--- config.mk ---
export PLATFORM = asap7
export DESIGN_NAME = alu_iter
export DESIGN_NICKNAME = d
export VERILOG_FILES = /design/src/rtl/alu_pkg.sv /design/src/rtl/alu_divider.sv /design/src/rtl/alu_iter.sv
export SDC_FILE = /design/constraint.sdc
export NUM_CORES = 1
export LEC_CHECK = 0
export BUFFER_PORTS_ARGS = -buffer_cell BUFx2_ASAP7_75t_R
export CORE_ASPECT_RATIO = 0.7
export CORE_MARGIN = 2.5
export CORE_UTILIZATION = 60
export CORNER = BC
export DETAILED_ROUTE_END_ITERATION = 16
export PLACE_DENSITY = 0.9
export SLEW_MARGIN = 20
export SYNTH_ARGS = -nofsm -noshare
export SYNTH_HDL_FRONTEND = slang
export SYNTH_SLANG_ARGS = --single-unit
export TNS_END_PERCENT = 10
--- constraint.sdc ---
# times in ps, capacitances in fF
create_clock -name CLK -period 760 [get_ports CLK]
set_input_delay 38 -clock CLK [delete_from_list [all_inputs] [get_ports CLK]]
set_output_delay 38 -clock CLK [all_outputs]
set_load 0.5 [all_outputs]
--- src/rtl/alu_pkg.sv ---
// alu_pkg: shared definitions for the iterative system ALU.
//   - function-code constants ALU_ADD .. ALU_REM
//   - controller state enum (IDLE, DIV)
//   - result codes returned by the eq/gt/lt comparisons
package alu_pkg;

    localparam int unsigned ALU_ADD  = 0;
    localparam int unsigned ALU_SUB  = 1;
    localparam int unsigned ALU_MUL  = 2;
    localparam int unsigned ALU_DIV  = 3;
    localparam int unsigned ALU_AND  = 4;
    localparam int unsigned ALU_OR   = 5;
    localparam int unsigned ALU_NAND = 6;
    localparam int unsigned ALU_NOR  = 7;
    localparam int unsigned ALU_XOR  = 8;
    localparam int unsigned ALU_XNOR = 9;
    localparam int unsigned ALU_EQ   = 10;
    localparam int unsigned ALU_GT   = 11;
    localparam int unsigned ALU_LT   = 12;
    localparam int unsigned ALU_SHR  = 13;
    localparam int unsigned ALU_SHL  = 14;
    localparam int unsigned ALU_REM  = 15;

    localparam int unsigned CMP_EQ_RES = 1;
    localparam int unsigned CMP_GT_RES = 2;
    localparam int unsigned CMP_LT_RES = 3;

    typedef enum logic {
        IDLE = 1'b0,
        DIV  = 1'b1
    } alu_state_e;

endpackage

--- src/rtl/alu_divider.sv ---
// alu_divider: serial restoring divider, one quotient bit per clock.
// Ports:
//   CLK, RST        clock, asynchronous active-low reset
//   start           load dividend/divisor and begin OP_WIDTH iterations
//   dividend        unsigned dividend (sampled on start)
//   divisor         unsigned divisor, must be non-zero (sampled on start)
//   done            high during the cycle whose edge performs the last step
//   quotient        result of the step taken at the coming edge
//   remainder       remainder after the step taken at the coming edge
// quotient/remainder are combinational views of the next step, so on the
// cycle where done is high they are the final results.
module alu_divider
    import alu_pkg::*;
#(
    parameter int OP_WIDTH = 8
) (
    input  logic                CLK,
    input  logic                RST,
    input  logic                start,
    input  logic [OP_WIDTH-1:0] dividend,
    input  logic [OP_WIDTH-1:0] divisor,
    output logic                done,
    output logic [OP_WIDTH-1:0] quotient,
    output logic [OP_WIDTH-1:0] remainder
);

    localparam int CNT_W = $clog2(OP_WIDTH + 1);

    logic [CNT_W-1:0]    cnt_q;
    logic [OP_WIDTH-1:0] rem_q;
    logic [OP_WIDTH-1:0] quo_q;
    logic [OP_WIDTH-1:0] dvs_q;
    logic                active;

    logic [OP_WIDTH:0]   shifted;
    logic [OP_WIDTH:0]   diff;
    logic [OP_WIDTH-1:0] rem_d;
    logic [OP_WIDTH-1:0] quo_d;

    assign active = (cnt_q != '0);
    assign done   = (cnt_q == CNT_W'(1));

    // Iteration counter is control state and is cleared by reset, which
    // is what aborts a division in flight.
    always_ff @(posedge CLK or negedge RST) begin
        if (!RST) begin
            cnt_q <= '0;
        end else if (start) begin
            cnt_q <= CNT_W'(OP_WIDTH);
        end else if (active) begin
            cnt_q <= cnt_q - CNT_W'(1);
        end
    end

    // quo_q starts as the dividend and shifts left; dividend bits leave at
    // the top while quotient bits enter at the bottom.
    always_ff @(posedge CLK) begin
        if (start) begin
            rem_q <= '0;
            quo_q <= dividend;
            dvs_q <= divisor;
        end else if (active) begin
            rem_q <= rem_d;
            quo_q <= quo_d;
        end
    end

    always_comb begin
        shifted = {rem_q, quo_q[OP_WIDTH-1]};
        diff    = shifted - {1'b0, dvs_q};
        // A clear borrow bit means the trial subtraction fits.
        if (!diff[OP_WIDTH]) begin
            rem_d = diff[OP_WIDTH-1:0];
            quo_d = {quo_q[OP_WIDTH-2:0], 1'b1};
        end else begin
            rem_d = shifted[OP_WIDTH-1:0];
            quo_d = {quo_q[OP_WIDTH-2:0], 1'b0};
        end
    end

    assign quotient  = quo_d;
    assign remainder = rem_d;

endmodule

--- src/rtl/alu_iter.sv ---
// alu_iter: multi-cycle system ALU with valid/ready request handshake.
// Single-cycle ops complete at the accepting edge; div/rem run on the
// serial divider for OP_WIDTH cycles.
// Ports:
//   CLK, RST      clock, asynchronous active-low reset
//   IN_VALID      operation request
//   IN_READY      request can be accepted this cycle (IDLE)
//   A, B          unsigned operands
//   ALU_FUN       function code (see alu_pkg)
//   ALU_OUT       registered result, held until the next result
//   OUT_VALID     one-cycle pulse marking a new ALU_OUT
//   DIV_BY_ZERO   qualifies OUT_VALID for a div/rem issued with B==0
//   BUSY          divider iteration in progress
module alu_iter
    import alu_pkg::*;
#(
    parameter int OP_WIDTH  = 8,
    parameter int FUN_WIDTH = 4,
    parameter int OUT_WIDTH = 2 * OP_WIDTH
) (
    input  logic                 CLK,
    input  logic                 RST,
    input  logic                 IN_VALID,
    output logic                 IN_READY,
    input  logic [OP_WIDTH-1:0]  A,
    input  logic [OP_WIDTH-1:0]  B,
    input  logic [FUN_WIDTH-1:0] ALU_FUN,
    output logic [OUT_WIDTH-1:0] ALU_OUT,
    output logic                 OUT_VALID,
    output logic                 DIV_BY_ZERO,
    output logic                 BUSY
);

    alu_state_e state_q, state_d;

    logic [OUT_WIDTH-1:0] a_ext;
    logic [OUT_WIDTH-1:0] b_ext;
    logic [OUT_WIDTH-1:0] fast_res;
    logic                 is_divop;
    logic                 is_rem_op;
    logic                 accept;

    logic                 div_start;
    logic                 div_done;
    logic [OP_WIDTH-1:0]  div_quo;
    logic [OP_WIDTH-1:0]  div_rem;
    logic                 is_rem_q;

    logic [OUT_WIDTH-1:0] out_d;
    logic                 vld_d;
    logic                 dbz_d;

    assign a_ext     = OUT_WIDTH'(A);
    assign b_ext     = OUT_WIDTH'(B);
    assign is_rem_op = (ALU_FUN == FUN_WIDTH'(ALU_REM));
    assign is_divop  = (ALU_FUN == FUN_WIDTH'(ALU_DIV)) || is_rem_op;
    assign accept    = IN_VALID && (state_q == IDLE);
    assign IN_READY  = (state_q == IDLE);
    assign BUSY      = (state_q == DIV);

    // Single-cycle datapath. div/rem entries are the divide-by-zero results;
    // non-zero divisors take the iterative path instead.
    always_comb begin
        fast_res = '0;
        case (ALU_FUN)
            FUN_WIDTH'(ALU_ADD):  fast_res = a_ext + b_ext;
            FUN_WIDTH'(ALU_SUB):  fast_res = a_ext - b_ext;
            FUN_WIDTH'(ALU_MUL):  fast_res = a_ext * b_ext;
            FUN_WIDTH'(ALU_DIV):  fast_res = '1;
            FUN_WIDTH'(ALU_AND):  fast_res = a_ext & b_ext;
            FUN_WIDTH'(ALU_OR):   fast_res = a_ext | b_ext;
            FUN_WIDTH'(ALU_NAND): fast_res = ~(a_ext & b_ext);
            FUN_WIDTH'(ALU_NOR):  fast_res = ~(a_ext | b_ext);
            FUN_WIDTH'(ALU_XOR):  fast_res = a_ext ^ b_ext;
            FUN_WIDTH'(ALU_XNOR): fast_res = ~(a_ext ^ b_ext);
            FUN_WIDTH'(ALU_EQ):   fast_res = (A == B) ? OUT_WIDTH'(CMP_EQ_RES) : '0;
            FUN_WIDTH'(ALU_GT):   fast_res = (A > B)  ? OUT_WIDTH'(CMP_GT_RES) : '0;
            FUN_WIDTH'(ALU_LT):   fast_res = (A < B)  ? OUT_WIDTH'(CMP_LT_RES) : '0;
            FUN_WIDTH'(ALU_SHR):  fast_res = a_ext >> 1;
            FUN_WIDTH'(ALU_SHL):  fast_res = a_ext << 1;
            FUN_WIDTH'(ALU_REM):  fast_res = a_ext;
            default:              fast_res = '0;
        endcase
    end

    alu_divider #(
        .OP_WIDTH (OP_WIDTH)
    ) u_divider (
        .CLK       (CLK),
        .RST       (RST),
        .start     (div_start),
        .dividend  (A),
        .divisor   (B),
        .done      (div_done),
        .quotient  (div_quo),
        .remainder (div_rem)
    );

    always_comb begin
        state_d   = state_q;
        out_d     = ALU_OUT;
        vld_d     = 1'b0;
        dbz_d     = 1'b0;
        div_start = 1'b0;
        case (state_q)
            IDLE: begin
                if (accept) begin
                    if (is_divop && (B != '0)) begin
                        div_start = 1'b1;
                        state_d   = DIV;
                    end else begin
                        out_d = fast_res;
                        vld_d = 1'b1;
                        dbz_d = is_divop;
                    end
                end
            end
            DIV: begin
                if (div_done) begin
                    out_d   = is_rem_q ? OUT_WIDTH'(div_rem) : OUT_WIDTH'(div_quo);
                    vld_d   = 1'b1;
                    state_d = IDLE;
                end
            end
            default: state_d = IDLE;
        endcase
    end

    always_ff @(posedge CLK or negedge RST) begin
        if (!RST) begin
            state_q     <= IDLE;
            ALU_OUT     <= '0;
            OUT_VALID   <= 1'b0;
            DIV_BY_ZERO <= 1'b0;
        end else begin
            state_q     <= state_d;
            ALU_OUT     <= out_d;
            OUT_VALID   <= vld_d;
            DIV_BY_ZERO <= dbz_d;
        end
    end

    // Remembers which result the running division should deliver.
    always_ff @(posedge CLK) begin
        if (div_start) begin
            is_rem_q <= is_rem_op;
        end
    end

endmodule

==> run summary, run 1 <==
Leak Pwr: 60.5 nW
Fill cell count: 719
Final Worst Setup Slack: 291 ps
Simple-gate share of the synthesized area: 23.1%
Compound-cell area share of the yosys netlist: 20.9%
Chip height: 15.1 µm
First-pass GRT wire length: 3170 µm
H-tree levels: 2
Via Count: 6914
Register-to-Register Path Depth: 19
Final number of hold-violating endpoints: 0
CP Max Fanout: 17
Max_slew headroom: 56.4%
Post-CTS Resized: 0
Post-layout nets: 843
FP Rows: 36
Critical Path RT: 791 ps
CP Capture Type: register
Synth Instances: 747
Ys Warns: 1
Clk Latency, worst-skew pair: 45 ps
Hold_ws: 11.9 ps
Xor/xnor share of the synthesized area: 11.2%
1st-iter DRT viols: 274
Reg-to-Reg Start: u_divider.quo_q[7]
Adder-cell area share of the yosys netlist: 16.1%
Placed Instance Area: 89.7 µm²
Sequential fraction of the synthesis area: 18.3%
Pwr Density: 9380 nW/µm²
Final core utilization: 64.9%
Routed wire per std cell: 2.36 µm
Reg2reg setup slack: 336 ps
Clock Tree Root: BUFx4
Die width: 19.4 µm
Post-Route Setup TNS: 0 ps
Status: completed
Avg Cell Area, Syn: 0.117 µm²
Final ANT Viol Nets: 0
Tightest Pin Transition: 140 ps
I/O pin total: 43
Slew Viols, Final: 0
RSZ-0062 raised after global routing: no
Detailed Routing Iterations Pass 1: 4
Largest cells by area after synthesis: FAx1, DFFASRHQNx1, XNOR2x2
Die footprint: 293 µm²
Max IR drop VDD: 0.00365 V
Vias per cell: 8.20
Final setup violation count: 0
Area share of the largest cell type after synthesis: 11.7%
Max Clk Rate: 2130 MHz
Final min period: 469 ps
Antenna Cells: 0
Starting Density: 62.5%
Clk buf depth: 2
GPL Wtd Cong: 0.638
Mapped cell area: 87.3 µm²
Overall routing resource usage: 8.08%
CTS tree: built
Post-synth top area cell: FAx1
Largest family of logic cells by synthesized area: simple AND/OR/NAND/NOR gates
Tcrit/Tclk final: 61.7%
Most common cell in the netlist: INVx1
Max cap viols: 0
CORE AREA: 140 µm²
# port buffers: 42
Count of cell types in the netlist: 41
P&R area growth vs syn: 3.79%
Hold crit path type: input port to async pin
Critical path class: input port to register
R2R Path End: ALU_OUT[1]
Most used DFF post-synth: DFFHQNx1
Global route total overflow: 0
Final setup skew: 2.79 ps
Worst slack at placement: 246 ps
Vias in the first global route: 6175
Area of the multi-input gates: 62.2 µm²
Num Clock Sinks: 48
DRT Wirelength: 1990 µm
Clock transition at path regs: 21 ps
Fin area: 90.6 µm²
Seq cells post-synth: 48
Clock buffer count from CTS: 5
Async S/R FF share, synth: 47.9%
Arr. time, crit path: 501 ps
Worst setup SP type: input port
Layout cell share with drive strength beyond 1: 38.9%
Drt drc: 0
Post-synth top cells: INVx1, AND2x2, AO21x1, FAx1, XNOR2x2
Largest net degree at the start of global routing: 29
Storage element area: 16.0 µm²
DP HPWL: 1570 µm
[state kept, by name, summed over array words and instances (netlist names)]
register,cells
u_divider.rem_q,8
u_divider.dvs_q,8
OUT_VALID,1
u_divider.quo_q,8
is_rem_q,1
DIV_BY_ZERO,1
BUSY,1
ALU_OUT,16
u_divider.cnt_q,4
[layout by cell type (no fill, tap or decap), types with 2 or more instances in the layout]
cell type / count
OR4x1: 10
MAJx2: 29
OR2x2: 17
FAx1: 50
OA21x2: 24
AO22x1: 6
OA22x2: 4
OR3x1: 11
AO32x1: 21
OA211x2: 28
INVx6: 2
AO21x1: 50
NAND2x1: 45
DFFASRHQNx1: 23
INVx1: 120
AND4x1: 4
DFFHQNx1: 25
AOI21x1: 4
AO221x1: 14
AND2x2: 80
NAND3x1: 2
AND3x1: 30
OAI21x1: 7
XOR2x2: 13
BUFx4: 5
INVx3: 2
BUFx2: 43
TIEHIx1: 23
OR5x1: 2
XNOR2x2: 48
NOR2x1: 19
[worst max-delay path, cell delays in order]
cell and delay (ps):
BUFx2 31, AND2x2 27, AND3x1 24, FAx1 44, XNOR2x2 32, FAx1 48
FAx1 30, FAx1 26, INVx1 15, FAx1 21, MAJx2 26, MAJx2 22
MAJx2 21, AOI21x1 12, AO32x1 26, OA21x2 18, AO32x1 17, AO221x1 17
[layout make-up]
| cell class | instances | area share [%] |
|---|---|---|
| Clock buffer | 5 | 0.563 |
| Clock inverter | 3 | 0.290 |
| Inverter | 121 | 5.92 |
| Multi-Input combinational cell | 528 | 68.7 |
| Sequential cell | 48 | 17.7 |
| Tap cell | 72 | 2.32 |
| Tie cell | 23 | 1.11 |
| Timing Repair Buffer | 43 | 3.46 |
[layer usage]
metal | part of all wire, % | wire, µm | vias up | GRT usage, %
M1 | - | - | 2388 | -
M2 | 33 | 656 | 3745 | 19.1
M3 | 46 | 915 | 729 | 15.2
M4 | 19 | 376 | 48 | 3.51
M5 | 1.6 | 32 | 4 | 1.03
M6 | 0.60 | 12 | 0 | 0.465
M7 | 0 | 0 | - | 0
[per-stage QoR]
stage,total power [mW],std cells
floorplan,0.730,769
global placement,0.787,834
detailed placement,0.798,834
CTS,0.848,842
global route,0.879,843
finish,0.850,843
[report_power, final]
part	leakage (nW)	internal [mW]	switching (mW)	total, mW
registers	6.38	0.171	0.0402	0.211
logic	53.5	0.313	0.272	0.586
clock network	0.576	0.0186	0.0340	0.0526
total	60.5	0.503	0.347	0.850
[worst max-delay path by stage]
stage / startpoint / end / slack, ps / cells past startpoint
after floorplan: A[0] / ALU_OUT[15] / 270 / 19
after global placement: B[2] / ALU_OUT[15] / 258 / 18
after detailed placement: B[2] / ALU_OUT[15] / 246 / 18
after CTS: B[2] / ALU_OUT[15] / 292 / 18
after global routing: B[2] / ALU_OUT[15] / 276 / 18
final: B[2] / ALU_OUT[15] / 291 / 18
[timing repair]
| action | in CTS | in global routing |
|---|---|---|
| endpoints found under the setup margin | 0 | 0 |
| hold buffers | 0 | 1 |
| endpoints found under the hold margin | 0 | 1 |
| setup buffers | 0 | 0 |
[cell families (layout without fill, tap and decap cells)]
kind of cell,count (synthesis),in the layout
buffers and inverters,170,172
adders and majority gates,79,79
and+or+nand+nor,224,224
other,1,23
DFF,48,48
AOI/OAI and AO/OA,164,164
xor gates and xnor gates,61,61
No activity file was read; power rests on OpenSTA's default activity.
==> run 2: changes to the inputs <==
--- a/config.mk
+++ b/config.mk
@@ -5,13 +5,14 @@
 export SDC_FILE = /design/constraint.sdc
 export NUM_CORES = 1
 export LEC_CHECK = 0
+export ABC_AREA = 1
 export BUFFER_PORTS_ARGS = -buffer_cell BUFx2_ASAP7_75t_R
 export CORE_ASPECT_RATIO = 0.7
 export CORE_MARGIN = 2.5
-export CORE_UTILIZATION = 60
+export CORE_UTILIZATION = 56
 export CORNER = BC
 export DETAILED_ROUTE_END_ITERATION = 16
-export PLACE_DENSITY = 0.9
+export PLACE_DENSITY = 0.88
 export SLEW_MARGIN = 20
 export SYNTH_ARGS = -nofsm -noshare
 export SYNTH_HDL_FRONTEND = slang
==> constraint.sdc (replaced) <==
# times in ps, capacitances in fF
create_clock -name CLK -period 380 [get_ports CLK]
set_input_delay 19 -clock CLK [delete_from_list [all_inputs] [get_ports CLK]]
set_output_delay 19 -clock CLK [all_outputs]
set_load 0.5 [all_outputs]
==> run 2 against run 1 <==
- the run now ends with negative setup slack unresolved
- sequential share of layout area shrank 1.9 points
- hold slack got worse by 9.3 ps
- first-iteration DRC count fell by 16%
- cell area rose by 12%
- setup slack worse by 300 ps
- routed wire length up 4.3%
- core utilization grew 1.1 points
- global-route usage down 0.14 points
- register-to-register slack worse by 340 ps
==> run summary, run 2 <==
Status: finished with violations
Failing checks: negative setup slack
Ys Warns: 1 (unchanged)
DP HPWL: 1790 µm (+14%)
Clk buf depth: 2 (unchanged)
Tightest Pin Transition: 108 ps (-31.8 ps)
Critical path class: register to register
Final min period: 385 ps
Num Clock Sinks: 48 (unchanged)
1st-iter DRT viols: 231 (-16%)
Overall routing resource usage: 7.94% (-0.14 points)
Most frequent cells in the layout: INVx1, NAND2x1, BUFx3, AND2x2, NOR2x1
Drt drc: 0 (unchanged)
Max_slew headroom: 66.3% (+9.9 points)
Hold crit path type: input port to async pin
Vias per cell: 7.17 (-13%)
Fill cell count: 767 (+6.7%)
Max reg flops: 16 (unchanged)
Detailed Routing Iterations Pass 1: 4 (unchanged)
Max Clk Rate: 2600 MHz
Largest cells by area after synthesis: FAx1, DFFASRHQNx1, DFFHQNx1
Clk Latency, worst-skew pair: 45 ps (about the same)
Synth Instances: 788 (+5.5%)
DRT Wirelength: 2080 µm (+4.3%)
Vias in the first global route: 6471 (+4.8%)
Post-synth top area cell: FAx1
Antenna Cells: 0 (unchanged)
Tcrit/Tclk final: 101%
Largest Register: ALU_OUT
Arr. time, crit path: 417 ps (-83 ps)
Sequential fraction of the synthesis area: 18.0% (-0.34 points)
CP Max Fanout: 6 (-11)
Die footprint: 312 µm² (+6.4%)
Die width: 20.1 µm (+3.3%)
Most used DFF post-synth: DFFHQNx1
Critical Path RT: 412 ps (-379 ps)
P&R area growth vs syn: 14.4%
CTS tree: built
CORE AREA: 154 µm² (+10%)
Largest net degree at the start of global routing: 24 (-17%)
GPL Wtd Cong: 0.649 (+1.6%)
Final ANT Viol Nets: 0 (unchanged)
Post-Route Setup TNS: -13.1 ps (-13.1 ps)
Post-CTS setup buffers: 0 (unchanged)
Clock Tree Root: BUFx4
Reg2reg setup slack: -5 ps (-341 ps)
I/O pin total: 43 (unchanged)
Worst setup SP type: register
Leak Pwr: 66.6 nW (+10%)
RSZ-0062 raised after global routing: yes
Post-synth top cells: INVx1, NAND2x1, AND2x2
Final setup skew: 4.18 ps (+1.39 ps)
Register-to-Register Path Depth: 22 (+3)
Chip height: 15.5 µm (+3.0%)
Max cap viols: 0 (unchanged)
Layout cell share with drive strength beyond 1: 32.4% (-6.5 points)
Global route total overflow: 0 (unchanged)
First-pass GRT wire length: 3290 µm (+3.8%)
Max IR drop VDD: 0.0113 V (+210%)
Async S/R FF share, synth: 47.9% (unchanged)
Via Count: 7141 (+3.3%)
Slew Viols, Final: 0 (unchanged)
Final setup violation count: 4 (+4)
CP Capture Type: register
Tot Pwr: 1.90 mW (+120%)
Final Worst Setup Slack: -4.93 ps (-296 ps)
Seq cells post-synth: 48 (unchanged)
Most common cell in the netlist: INVx1
Clock buffer count from CTS: 5 (unchanged)
H-tree levels: 2 (unchanged)
Post-layout nets: 992 (+18%)
Area share of the largest cell type after synthesis: 11.5% (-0.21 points)
Avg Cell Area, Syn: 0.113 µm² (-3.4%)
Clock transition at path regs: 23 ps (+2 ps)
Routed wire per std cell: 2.08 µm (-12%)
Final number of hold-violating endpoints: 0 (unchanged)
Starting Density: 57.7% (-4.8 points)
# port buffers: 42 (unchanged)
Pwr Density: 18700 nW/µm² (+100%)
FP Rows: 38 (+5.6%)
Mapped cell area: 88.9 µm² (+1.9%)
Most common cell after layout, fill and taps aside: INVx1
Count of cell types in the netlist: 40 (-2.4%)
-- run 2: cell families (layout without fill, tap and decap cells) --
group / after synthesis / after routing / synth area share [%]
AO/OA/AOI/OAI: 167 / 167 / 21.7
XOR/XNOR: 41 / 41 / 7.40
adder cells (fa/ha/maj): 54 / 54 / 12.1
buffers and inverters: 189 / 299 / 10.5
flip-flops: 48 / 48 / 18.0
other: 1 / 23 / 0.0492
AND/OR/NAND/NOR: 288 / 288 / 30.3
-- run 2: timing repair --
| item | in CTS | in global routing |
|---|---|---|
| setup endpoints to repair | 6 | 15 |
| endpoints found under the hold margin | 23 | 0 |
| hold buffers | 2 | 0 |
| pin swaps | 0 | 9 |
| gates resized for setup | 2 | 0 |
-- run 2: layout make-up --
class | count | area (µm²) | area share (%)
inverter | 164 | 7.33 | 7.21
tie | 23 | 1.01 | 0.990
timing repair buffer | 127 | 10.6 | 10.5
clock buffer | 6 | 0.583 | 0.574
clock inverter | 2 | 0.146 | 0.143
tap | 76 | 2.22 | 2.18
multi-input combinational | 550 | 63.7 | 62.7
sequential | 48 | 16.0 | 15.7
-- run 2: per-stage QoR --
stage	hold slack, ps	cell area (µm²)	util, %	setup slack, ps	std cells
finish	2.66	102	66.0	-4.93	996
floorplan	2.10	90.5	-	-27.6	810
CTS	5.16	102	66.0	-4.59	996
global route	4.75	102	66.0	-26.6	996
detailed placement	31.7	101	65.4	-40.3	986
global placement	31.6	101	65.4	-31.0	986
-- run 2: worst paths after layout --
kind | from | to
max | u_divider.quo_q[7] | ALU_OUT[3]
min reg2reg | u_divider.rem_q[6] | u_divider.rem_q[6]
min | RST | u_divider.cnt_q[1]
min in group CLK | B[7] | u_divider.dvs_q[7]
max in group asynchronous | RST | ALU_OUT[1]
max reg2reg | u_divider.quo_q[7] | ALU_OUT[3]
-- run 2: per-layer routing --
layer / GRT usage (%) / vias up / routed length, µm
M1: - / 2635 / -
M2: 19.7 / 3745 / 714
M3: 14.1 / 709 / 876
M4: 3.73 / 48 / 433
M5: 1.26 / 4 / 50
M6: 0 / 0 / 1
M7: 0 / - / 0
-- run 2: critical path, cell delays in order, from the launching register on --
cell and delay (ps):
DFFHQNx1 36, INVx1 11, NOR2x1 11, FAx1 18
INVx1 13, FAx1 17, INVx1 12, FAx1 17
INVx1 12, FAx1 18, INVx1 13, FAx1 17
INVx1 14, FAx1 24, MAJx2 23, XOR2x2 22
INVx2 8, BUFx6f 14, NOR2x1 8, AO21x1 20
OA21x2 18, OA21x2 17, AOI21x1 8
-- run 2: where the power goes --
part / switching (mW) / leakage (nW) / internal (mW)
sequential: 0.0569 / 6.49 / 0.342
clock: 0.0651 / 0.522 / 0.0380
combinational: 0.744 / 59.6 / 0.659
==> run 3: changes to the inputs <==
--- a/config.mk
+++ b/config.mk
@@ -8,7 +8,6 @@
 export ABC_AREA = 1
 export BUFFER_PORTS_ARGS = -buffer_cell BUFx2_ASAP7_75t_R
 export CORE_ASPECT_RATIO = 0.7
-export CORE_MARGIN = 2.5
 export CORE_UTILIZATION = 56
 export CORNER = BC
 export DETAILED_ROUTE_END_ITERATION = 16
==> run 3 against run 2 <==
- critical path depth did not move
- highest routed layer unchanged
- first-iteration DRC count decreased by 4.8%
- core utilization increased by 0.44 points
- die area down 31%
- the run still ends with negative setup slack unresolved
- sequential share of layout area down 0.11 points
- routed wire length shrank 1.0%
==> run summary, run 3 (synthesis gave the netlist of run 2 again) <==
Num Clock Sinks: 48 (unchanged)
# port buffers: 42 (unchanged)
Placed Instance Area: 101 µm² (about the same)
Final Worst Setup Slack: -10.9 ps (-5.97 ps)
Tightest Pin Transition: 108 ps (+0.578 ps)
CP peak stage delay: 41 ps (+4 ps)
RSZ-0062 raised after global routing: yes
First-pass GRT wire length: 3300 µm (+0.49%)
CTS tree: built
Routed wire per std cell: 2.05 µm (-1.5%)
H-tree levels: 2 (unchanged)
Clock buffer count from CTS: 5 (unchanged)
CP Max Fanout: 6 (unchanged)
Post-Route Setup TNS: -31.4 ps (-18.3 ps)
Final setup skew: 3.53 ps (-0.649 ps)
Die width: 17.1 µm (-15%)
Hold_ws: 5.32 ps (+2.66 ps)
CP Capture Type: register
Clk Latency, worst-skew pair: 45 ps (about the same)
FP Rows: 38 (unchanged)
Max reg flops: 16 (unchanged)
Final ANT Viol Nets: 0 (unchanged)
Vias per cell: 7.27 (+1.3%)
I/O pin total: 43 (unchanged)
DP HPWL: 1740 µm (-2.9%)
Leak Pwr: 67.2 nW (+0.94%)
P&R area growth vs syn: 15.1%
Critical path class: register to register
Worst setup SP type: register
Tcrit/Tclk final: 103% (+1.6 points)
Tot Pwr: 1.99 mW (+4.4%)
Die footprint: 214 µm² (-31%)
Slowest CP cell: DFFHQNx1
Final min period: 391 ps (+5.97 ps)
Largest Register: ALU_OUT
Largest net degree at the start of global routing: 24 (unchanged)
Final setup violation count: 6 (+2)
Most frequent cells in the layout: INVx1, BUFx3, NAND2x1, AND2x2, NOR2x1
Clock Tree Root: BUFx4
Most common cell after layout, fill and taps aside: INVx1
Arr. time, crit path: 423 ps (+5 ps)
Max cap viols: 0 (unchanged)
Clock transition at path regs: 21 ps (-3 ps)
Global route total overflow: 0 (unchanged)
Detailed Routing Iterations Pass 1: 4 (unchanged)
Clk buf depth: 2 (unchanged)
Layout cell share with drive strength beyond 1: 33.2% (+0.80 points)
Via Count: 7273 (+1.8%)
Overall routing resource usage: 11.8% (+3.9 points)
Critical Path RT: 412 ps (about the same)
Slew Viols, Final: 0 (unchanged)
Post-layout nets: 997 (+0.50%)
Max Clk Rate: 2560 MHz (-1.5%)
Starting Density: 57.7% (unchanged)
1st-iter DRT viols: 220 (-4.8%)
DRT Wirelength: 2060 µm (-1.0%)
Chip height: 12.5 µm (-19%)
Pwr Density: 19400 nW/µm² (+3.7%)
Status: finished with violations
Drt drc: 0 (unchanged)
Max IR drop VDD: 0.0125 V (+11%)
Max_slew headroom: 66.1% (-0.18 points)
Fin area: 102 µm² (+0.67%)
Hold crit path type: input port to async pin
CORE AREA: 154 µm² (unchanged)
Vias in the first global route: 6596 (+1.9%)
Antenna Cells: 0 (unchanged)
CP Cell Sequence: INVx2 -> NOR2x1 -> FAx1 -> INVx1 -> FAx1 -> INVx1 -> FAx1 -> INVx1 -> FAx1 -> INVx1 -> FAx1 -> INVx1 -> FAx1 -> MAJx2 -> XOR2x2 -> INVx2 -> BUFx6f -> NOR2x1 -> AO21x1 -> OA21x2 -> OA21x2 -> AOI21x1
Failing checks: negative setup slack
Most used cell, CP: FAx1
GPL Wtd Cong: 0.665 (+2.6%)
Final number of hold-violating endpoints: 0 (unchanged)
-- run 3: changes by cell type in the layout (fill, tap and decap cells not counted) --
| cell | change |
|---|---|
| BUFx3 | +4 |
| AO21x2 | +3 |
| AO21x1 | -3 |
| INVx2 | +1 |
| BUFx4f | +1 |
| BUFx12 | +1 |
| INVx3 | -1 |
| INVx1 | -1 |
-- run 3: final cells by class --
| cell class | instances | area [µm²] |
|---|---|---|
| Multi-Input combinational cell | 550 | 63.8 |
| Fill cell | 759 | 51.7 |
| Sequential cell | 48 | 16.0 |
| Timing Repair Buffer | 132 | 11.1 |
| Inverter | 164 | 7.35 |
| Tap cell | 76 | 2.22 |
| Tie cell | 23 | 1.01 |
| Clock buffer | 7 | 0.816 |
| Clock inverter | 1 | 0.0729 |
-- run 3: worst max-delay path, delay by kind of cell (launching register included) --
family	cells	cell delay, ps
flops	1	41
fa+ha+maj	7	135
xor+xnor	1	22
buf+inv	8	95
simple gates	2	17
compound gates	4	66
-- run 3: power by group --
group	leakage [nW]	switching [mW]	internal, mW	total (mW)
sequential	6.49	0.0573	0.342	0.399
clock	0.701	0.0643	0.0542	0.119
combinational	60.0	0.762	0.708	1.47
total	67.2	0.883	1.10	1.99
-- run 3: stage by stage --
stage / cells / setup slack (ps) / util [%]
after detailed placement: 987 / -39.8 / 65.4
after floorplan: 810 / -27.6 / -
after CTS: 1000 / -7.04 / 66.3
final: 1001 / -10.9 / 66.5
after global routing: 1001 / -28.6 / 66.5
after global placement: 987 / -29.9 / 65.4
-- run 3: per-layer routing --
layer / up-vias / GRT usage, % / wire, µm
M1: 2648 / - / -
M2: 3866 / 31.8 / 712
M3: 716 / 21.2 / 917
M4: 35 / 4.05 / 397
M5: 8 / 1.07 / 21
M6: 0 / 0 / 7
M7: - / 0 / 0
-- run 3: final timing paths --
path                               startpoint                  to  slack, ps  cells past startpoint
min in group CLK                         B[2]  u_divider.dvs_q[2]         11                      4
setup / recovery           u_divider.quo_q[7]          ALU_OUT[4]        -11                     22
max in group asynchronous                 RST          ALU_OUT[0]        357                      3
hold reg to reg            u_divider.rem_q[6]  u_divider.rem_q[6]         37                      1
hold / removal                            RST         ALU_OUT[13]          5                      3
setup reg to reg           u_divider.quo_q[7]          ALU_OUT[4]        -11                     22
-- run 3: what timing repair did --
| action | 4_1_cts | 5_1_grt |
|---|---|---|
| pin swaps | 2 | 5 |
| endpoints found under the setup margin | 5 | 20 |
| setup buffers | 3 | 1 |
| gates resized for setup | 2 | 7 |
| endpoints found under the hold margin | 23 | 0 |
| hold buffers | 2 | 0 |
